## config.mk

```make
export PLATFORM = ihp-sg13g2
export DESIGN_NAME = or_reduce_pipe
export DESIGN_NICKNAME = d
export VERILOG_FILES = /design/src/rtl/or_reduce_pipe.sv
export SDC_FILE = /design/constraint.sdc
export NUM_CORES = 1
export LEC_CHECK = 0
export BUFFER_PORTS_ARGS = -buffer_cell sg13g2_buf_4
export CAP_MARGIN = 20
export CORE_AREA = 22 22 85 88
export CTS_CLUSTER_SIZE = 6
export DETAILED_ROUTE_END_ITERATION = 7
export DIE_AREA = 0 0 107 110
export GPL_TIMING_DRIVEN = 0
export PLACE_DENSITY = 0.69
export SYNTH_ARGS = -nofsm -noshare
export SYNTH_HDL_FRONTEND = slang
export SYNTH_SLANG_ARGS = --single-unit
```

## constraint.sdc

```tcl
create_clock -name clk -period 1.8 [get_ports clk]
set_input_delay 0.18 -clock clk [delete_from_list [all_inputs] [get_ports clk]]
set_output_delay 0.18 -clock clk [all_outputs]
set_load 0.02 [all_outputs]
```

## src/rtl/or_reduce_pipe.sv

```systemverilog
// Parametrised OR-reduction tree with a valid shift chain, a sticky accumulate flag
// and a saturating hit counter; reset is asynchronous and clears every register.
module or_reduce_pipe #(
  parameter int N_IN  = 16,
  parameter int GROUP = 4,
  parameter int PIPE  = 1,
  parameter int CNT_W = 8
) (
  input  logic             clk,
  input  logic             rst,
  input  logic             in_valid,
  input  logic [N_IN-1:0]  in_data,
  input  logic             sticky_en,
  input  logic             sticky_clr,
  output logic             out_valid,
  output logic             out_or,
  output logic             out_sticky,
  output logic [CNT_W-1:0] hit_cnt
);

  function automatic int level_width(input int k);
    int w;
    w = N_IN;
    for (int i = 0; i < k; i++) w = (w + GROUP - 1) / GROUP;
    return w;
  endfunction

  function automatic int num_levels();
    int w;
    int n;
    w = N_IN;
    n = 0;
    for (int i = 0; i < 64; i++) begin
      if (w > 1) begin
        w = (w + GROUP - 1) / GROUP;
        n++;
      end
    end
    return (n < 1) ? 1 : n;
  endfunction

  localparam int L   = num_levels();
  localparam int LAT = (PIPE != 0) ? L : 1;
  localparam logic [CNT_W-1:0] CNT_MAX = '1;

  // Level 0 is the masked input; level k ORs consecutive GROUP-bit chunks of level k-1.
  for (genvar gk = 0; gk <= L; gk++) begin : g_lvl
    localparam int WO = level_width(gk);
    logic [WO-1:0] src;

    if (gk == 0) begin : g_in
      // Invalid beats enter as zero so don't-care data can never reach out_or.
      assign src = in_valid ? in_data : '0;
    end else begin : g_node
      localparam int WI = level_width(gk - 1);
      logic [WO-1:0] node_d;

      for (genvar gj = 0; gj < WO; gj++) begin : g_or
        logic [GROUP-1:0] chunk;
        for (genvar gg = 0; gg < GROUP; gg++) begin : g_bit
          if (gj * GROUP + gg < WI) begin : g_use
            assign chunk[gg] = g_lvl[gk-1].src[gj*GROUP+gg];
          end else begin : g_pad
            assign chunk[gg] = 1'b0;
          end
        end
        assign node_d[gj] = |chunk;
      end

      // The last level is always registered; inner levels only when pipelined.
      if (PIPE != 0 || gk == L) begin : g_reg
        logic [WO-1:0] node_q;
        always_ff @(posedge clk or posedge rst) begin
          if (rst) node_q <= '0;
          else     node_q <= node_d;
        end
        assign src = node_q;
      end else begin : g_comb
        assign src = node_d;
      end
    end
  end

  logic [LAT-1:0] valid_q;
  logic [LAT-1:0] valid_d;

  always_comb begin
    valid_d    = valid_q << 1;
    valid_d[0] = in_valid;
  end

  always_ff @(posedge clk or posedge rst) begin
    if (rst) valid_q <= '0;
    else     valid_q <= valid_d;
  end

  assign out_valid = valid_q[LAT-1];
  assign out_or    = out_valid & g_lvl[L].src[0];

  logic             qual;
  logic             sticky_q;
  logic             sticky_d;
  logic [CNT_W-1:0] cnt_q;
  logic [CNT_W-1:0] cnt_d;

  assign qual = out_valid & sticky_en;

  // A clear coincident with a qualifying beat opens a new window containing that beat.
  always_comb begin
    sticky_d = sticky_q;
    cnt_d    = cnt_q;
    if (sticky_clr) begin
      sticky_d = qual & out_or;
      cnt_d    = '0;
      cnt_d[0] = qual & out_or;
    end else if (qual) begin
      sticky_d = sticky_q | out_or;
      if (out_or && cnt_q != CNT_MAX) cnt_d = cnt_q + 1'b1;
    end
  end

  always_ff @(posedge clk or posedge rst) begin
    if (rst) begin
      sticky_q <= 1'b0;
      cnt_q    <= '0;
    end else begin
      sticky_q <= sticky_d;
      cnt_q    <= cnt_d;
    end
  end

  assign out_sticky = sticky_q;
  assign hit_cnt    = cnt_q;

endmodule

```

==> flow_summary_export.csv, run 1 <==
group,metric,value,unit
sta,slew_headroom,90.95,%
power,switching_share,14.42,%
place,place.gp.congestion,0.5604,
flow_run,cap_violations,0,
global_routing,antenna_found_initial,0,
logic_synthesis,synth_comb_area_leader,"simple AND/OR/NAND/NOR gates",
sta,setup_viol,0,
worst_setup_path,required,1.87,ns
outcome,status,"complete, no violations",
sta,min_period,0.9569,ns
sta,grt_setup_unrepaired,"false",
place,port_buffers,31,
floorplanning,die_area,11770,sq um
global_routing,grt_start_max_net_pins,9,
drt,first_iter_violations,18,
power,p_int,576.0,uW
sta,timing.fmax,1.045,GHz
power,total_power,673.2,uW
logic_synthesis,synth_area_per_cell,18.97,sq um
power,p_comb_share,8.3,%
worst_setup_path,cp-end-kind,"register",
hold_path,hold_class,"in2reg",
floorplanning,fp.dieH,110,um
floorplanning,core-area,4041,sq um
drt,vias_per_cell,5.885,
logic_synthesis,netlist_area,1252,sq um
place,hpwlAfterDp,2213,um
cts,hold_buffers,0,
drt,wirelength,2658,um
cts,cts_setup_buffers,0,
power,vdd_drop_max,3.666,mV
final_layout,area_delta_synth_final,40.72,%
global_routing,track_usage,3.504,%
global_routing,grt_pass1_wl,4248,um
cts,cts_max_path_buffers,2,
cts,ctsRootBufferMaster,"buf_2",
sta,drv_slew,0,
power,power.switching,97.06,uW
final_layout,layout_commonest_cell,"buf_4",
floorplanning,core.rowCount,17,
logic_synthesis,yosysSeqAreaShare,62.61,%
sta,setup_tns,0,ns
drt,vias,612,
floorplanning,die_w,107,um
worst_setup_path,crit_chain,"nand3_1 > nor3_2 > and4_1 > nor3_1",
worst_setup_path,crit_type,"reg2reg",
floorplanning,initial_utilization,30.98,%
power,power.density,382.1,nW/um^2
logic_synthesis,syn_inst,66,
logic_synthesis,ys_ff_latch,16,
worst_setup_path,cp-start-kind,"register",
cts,post_cts_resized,0,
sta,fin_skew,0.002935,ns
cts,clk_pin_slew_worst_paths,0.05,ns
sta,finalHoldViolations,0,
logic_synthesis,yosys_warnings,1,
drt,ant_nets,0,
logic_synthesis,yosysUniqueCellTypes,17,
worst_setup_path,slowest_stage,"dfrbpq_1",
cts,clock-sinks,16,
drt,drtPass1Iterations,4,
power,clkPwrFrac,18.5,%
worst_setup_path,critPathArrivalTime,1.03,ns
drt,routedWlPerCell,25.56,um
cts,cts_made_buffers,5,
global_routing,grt_pass1_vias,621,
final_layout,num-nets-final,127,
drt,drc_errors,0,
cts,cts_tree,"done",
logic_synthesis,muxShareOfSynthArea,0,%
final_layout,drive_gt1_share,36.54,%
sta,period_share,53.16,%
final_layout,fillers,249,
worst_setup_path,max_stage_delay,0.22,ns
worst_setup_path,cp_max_fo,5,
final_layout,num_antenna_cells,0,
global_routing,overflow,0,
cts,insertion_delay,0.18,ns
logic_synthesis,synth-simple-area-share,30.14,%
power,seqPwrFrac,73.2,%
power,leakagePower,152.5,nW
sta,worstMarginPinSlew,0.2270,ns
floorplanning,ioPinCount,32,
sta,drv_fanout,0,
floorplanning,nWellTaps,0,
logic_synthesis,syn_nets,87,
logic_synthesis,synth_compound_area_share,5.072,%
final_layout,final_cell_mix,"31 x buf_4, 16 x dfrbpq_1, 6 x nor3_1, 6 x nor2b_1",
cts,cts_max_level,2,
logic_synthesis,yosys.area_share.xor_xnor,0,%
==> stage by stage <==
step | cell area (sq um) | std cells | utilization [%] | hold slack (ns) | setup slack [ns]
2_1_floorplan | 1252 | 66 | - | 0.1836 | 0.9110
3_3_place_gp | 1702 | 97 | 42.12 | 0.1843 | 0.8586
3_5_place_dp | 1716 | 99 | 42.48 | 0.1842 | 0.8120
4_1_cts | 1762 | 104 | 43.60 | 0.08831 | 0.8670
6_report | 1762 | 104 | 43.60 | 0.1002 | 0.8431
5_1_grt | 1762 | 104 | 43.60 | 0.07204 | 0.7947
==> flip-flops by register name, summed over array words and instances, names as in the netlist <==
| name | flops |
|---|---|
| g_lvl.g_node.g_reg.node_q | 5 |
| hit_cnt | 8 |
| out_sticky | 1 |
| valid_q | 2 |
==> path summary, 6_finish.rpt <==
kind	startpoint	to	slack, ns	depth (start not counted)
setup reg to reg	valid_q[1]$_DFF_PP0_	hit_cnt[4]$_DFFE_PP0P_	0.84	4
min in group asynchronous	rst	hit_cnt[2]$_DFFE_PP0P_	0.23	2
setup / recovery	valid_q[1]$_DFF_PP0_	hit_cnt[4]$_DFFE_PP0P_	0.84	4
hold / removal	in_valid	valid_q[0]$_DFF_PP0_	0.10	1
hold reg to reg	valid_q[0]$_DFF_PP0_	valid_q[1]$_DFF_PP0_	0.19	0
max in group asynchronous	rst	g_lvl[1].g_node.g_reg.node_q[0]$_DFF_PP0_	1.03	4
==> cell usage after synthesis <==
| cell | instances | share of area, % |
|---|---|---|
| a21oi_1 | 5 | 3.6 |
| and2_1 | 1 | 0.72 |
| nand2_1 | 3 | 1.7 |
| dfrbpq_1 | 16 | 63 |
| inv_1 | 5 | 2.2 |
| nand3_1 | 4 | 2.9 |
| nor2_1 | 4 | 2.3 |
| nor4_1 | 4 | 3.5 |
| o21ai_1 | 2 | 1.4 |
| and3_1 | 2 | 2.0 |
| or4_1 | 1 | 1.2 |
| nor2b_1 | 6 | 4.3 |
| nor2_2 | 1 | 0.87 |
| nor3_2 | 1 | 1.3 |
| nand4_1 | 3 | 2.6 |
| nor3_1 | 6 | 4.3 |
| and4_1 | 2 | 2.3 |
==> layer usage <==
metal | routed length [um] | global-route usage, %
Metal5 | 0 | 0
Metal4 | 39 | 0
Metal3 | 1493 | 6.847
Metal2 | 1125 | 7.149
==> logic make-up after synthesis <==
kind of cell | Yosys count
AOI/OAI and AO/OA | 7
DFF | 16
buffers and inverters | 5
and+or+nand+nor | 38
==> power by group through the flow <==
| stage | Clock, mW | Combinational (mW) | Sequential, mW |
|---|---|---|---|
| 6_report | 0.124 | 0.0561 | 0.493 |
| 5_1_grt | 0.147 | 0.0611 | 0.493 |
| 4_1_cts | 0.134 | 0.0570 | 0.492 |
| 3_5_place_dp | 0 | 0.0565 | 0.499 |
| 3_3_place_gp | 0 | 0.0543 | 0.498 |
| 2_1_floorplan | 0 | 0.0132 | 0.501 |
==> area by class of cell <==
type	count	area, sq um	area share, %
Inverter	5	27.22	1.545
Clock buffer	5	45.36	2.575
Timing Repair Buffer	33	464.5	26.36
Multi-Input combinational cell	45	440.9	25.03
Sequential cell	16	783.8	44.49
==> critical path: cells and delay by family, from the launching register on <==
kind             cells  cell delay [ns]
AND/OR/NAND/NOR      4             0.63
flip-flops           1             0.22
Note: power is estimated with default switching activity, not from simulation.
==> run 2: changes to the inputs <==
==> constraint.sdc (replaced) <==
create_clock -name clk -period 0.95 [get_ports clk]
set_input_delay 0.095 -clock clk [delete_from_list [all_inputs] [get_ports clk]]
set_output_delay 0.095 -clock clk [all_outputs]
set_load 0.02 [all_outputs]
==> flow_summary_export.csv, run 2 (same netlist as run 1, synthesis figures left out) <==
group,metric,value,unit
sta,fin_skew,0.002935,ns
sta,timing.fmax,1.125,GHz
cts,cts_max_path_buffers,2,
final_layout,final_cell_area,1785,sq um
floorplanning,core-area,4041,sq um
hold_path,hold_class,"in2reg",
outcome,status,"complete, no violations",
place,placed_area,1716,sq um
sta,slew_headroom,91.42,%
power,p_int,1.094,mW
final_layout,num-nets-final,129,
sta,finalHoldViolations,0,
worst_setup_path,critPathArrivalTime,0.96,ns
place,pre_cts_slack,0.03304,ns
worst_setup_path,r2r_end,"hit_cnt[6]$_DFFE_PP0P_",
sta,setup_slack,0.06094,ns
power,power.density,716.5,nW/um^2
worst_setup_path,crit_path_start,"hit_cnt[3]$_DFFE_PP0P_",
sta,drv_fanout,0,
power,power.switching,184.9,uW
global_routing,track_usage,3.504,%
worst_setup_path,reg2reg_depth,4,
power,clkPwrFrac,18.4,%
drt,vias_per_cell,5.953,
floorplanning,initial_utilization,30.98,%
sta,grt_setup_unrepaired,"false",
global_routing,antenna_found_initial,0,
global_routing,grt_pass1_wl,4248,um
sta,drv_slew,0,
drt,drtPass1Iterations,4,
sta,min_period,0.8891,ns
cts,insertion_delay,0.18,ns
final_layout,largest_register_ffs,8,
global_routing,grt_start_max_net_pins,9,
sta,whs,0.07242,ns
place,place.gp.congestion,0.5604,
global_routing,grt_pass1_vias,621,
cts,cts_made_buffers,5,
worst_setup_path,r2r-start,"hit_cnt[3]$_DFFE_PP0P_",
final_layout,layout.area.seq,783.8,sq um
drt,routedWlPerCell,25.29,um
cts,clk_pin_slew_worst_paths,0.05,ns
sta,setup_viol,0,
final_layout,multiInputGateArea,440.9,sq um
global_routing,overflow,0,
worst_setup_path,crit_type,"reg2reg",
drt,vias,631,
floorplanning,fp.dieH,110,um
cts,clock-sinks,16,
worst_setup_path,cp_max_fo,6,
power,seqPwrFrac,73.0,%
floorplanning,ioPinCount,32,
final_layout,final_cell_mix,"31 x buf_4, 16 x dfrbpq_1, 6 x nor3_1, 6 x nor2b_1",
floorplanning,die_w,107,um
final_layout,fillers,246,
final_layout,num_antenna_cells,0,
power,vdd_drop_max,6.953,mV
place,port_buffers,31,
sta,worstMarginPinSlew,0.2151,ns
sta,setup_tns,0,ns
flow_run,cap_violations,0,
drt,first_iter_violations,17,
worst_setup_path,r2r_setup_slack,0.06,ns
final_layout,layout_commonest_cell,"buf_4",
power,switching_share,14.45,%
worst_setup_path,cp-start-kind,"register",
power,p_comb_share,8.6,%
power,leakagePower,151.8,nW
worst_setup_path,crit_end,"hit_cnt[6]$_DFFE_PP0P_",
floorplanning,die_area,11770,sq um
cts,cts_max_level,2,
floorplanning,core.rowCount,17,
sta,period_share,93.59,%
cts,ctsRootBufferMaster,"buf_2",
place,hpwlAfterDp,2213,um
final_layout,drive_gt1_share,35.85,%
cts,cts_tree,"done",
worst_setup_path,required,1.02,ns
drt,wirelength,2681,um
final_layout,area_delta_synth_final,42.61,%
drt,ant_nets,0,
worst_setup_path,cp-end-kind,"register",
drt,drc_errors,0,
floorplanning,nWellTaps,0,
power,total_power,1.279,mW
## run 2: cell count changes in the layout (fill, tap and decap cells not counted)
cell | before | now
buf_1 | 2 | 3
dlygate4sd3_1 | 0 | 1
## run 2: power by group through the flow
stage / logic, mW / registers [mW] / clock network (mW)
after floorplan: 0.0250 / 0.949 / 0
final: 0.110 / 0.933 / 0.236
after detailed placement: 0.107 / 0.945 / 0
after global placement: 0.103 / 0.944 / 0
after CTS: 0.108 / 0.933 / 0.253
after global routing: 0.120 / 0.934 / 0.279
## run 2: cell type report
class | instances | area share (%)
multi-input combinational | 45 | 24.70
inverter | 5 | 1.524
clock buffer | 5 | 2.541
sequential | 16 | 43.90
timing repair buffer | 35 | 27.34
## run 2: how the worst min path moves through the flow
stage	from	to	slack, ns	cells after the start
after floorplan	in_valid	valid_q[0]$_DFF_PP0_	0.13	0
after global placement	valid_q[0]$_DFF_PP0_	valid_q[1]$_DFF_PP0_	0.18	0
after detailed placement	valid_q[0]$_DFF_PP0_	valid_q[1]$_DFF_PP0_	0.18	0
after CTS	in_valid	valid_q[0]$_DFF_PP0_	0.003	1
after global routing	sticky_clr	hit_cnt[7]$_DFFE_PP0P_	0.05	2
final	sticky_clr	hit_cnt[7]$_DFFE_PP0P_	0.07	2
## run 2: through the flow
step           util [%]  std cells
2_1_floorplan         -         66
3_3_place_gp      42.12         97
3_5_place_dp      42.48         99
4_1_cts           43.60        104
5_1_grt           44.19        106
6_report          44.19        106
## run 2: worst max-delay path: stages (launching register included)
cell	delay, ns
dfrbpq_1	0.24
nand4_1	0.18
nor2_2	0.14
and4_1	0.18
nor3_1	0.03
## run 2: routing by layer
layer   track usage, %  wire [um]
Metal5               0          0
Metal4               0         61
Metal3           6.847       1490
Metal2           7.149       1129
## run 2: repair_timing
item,4_1_cts,5_1_grt
setup buffers,0,1
endpoints found under the hold margin,0,1
resized for setup,0,0
hold buffers,0,1
setup endpoints to repair,0,3
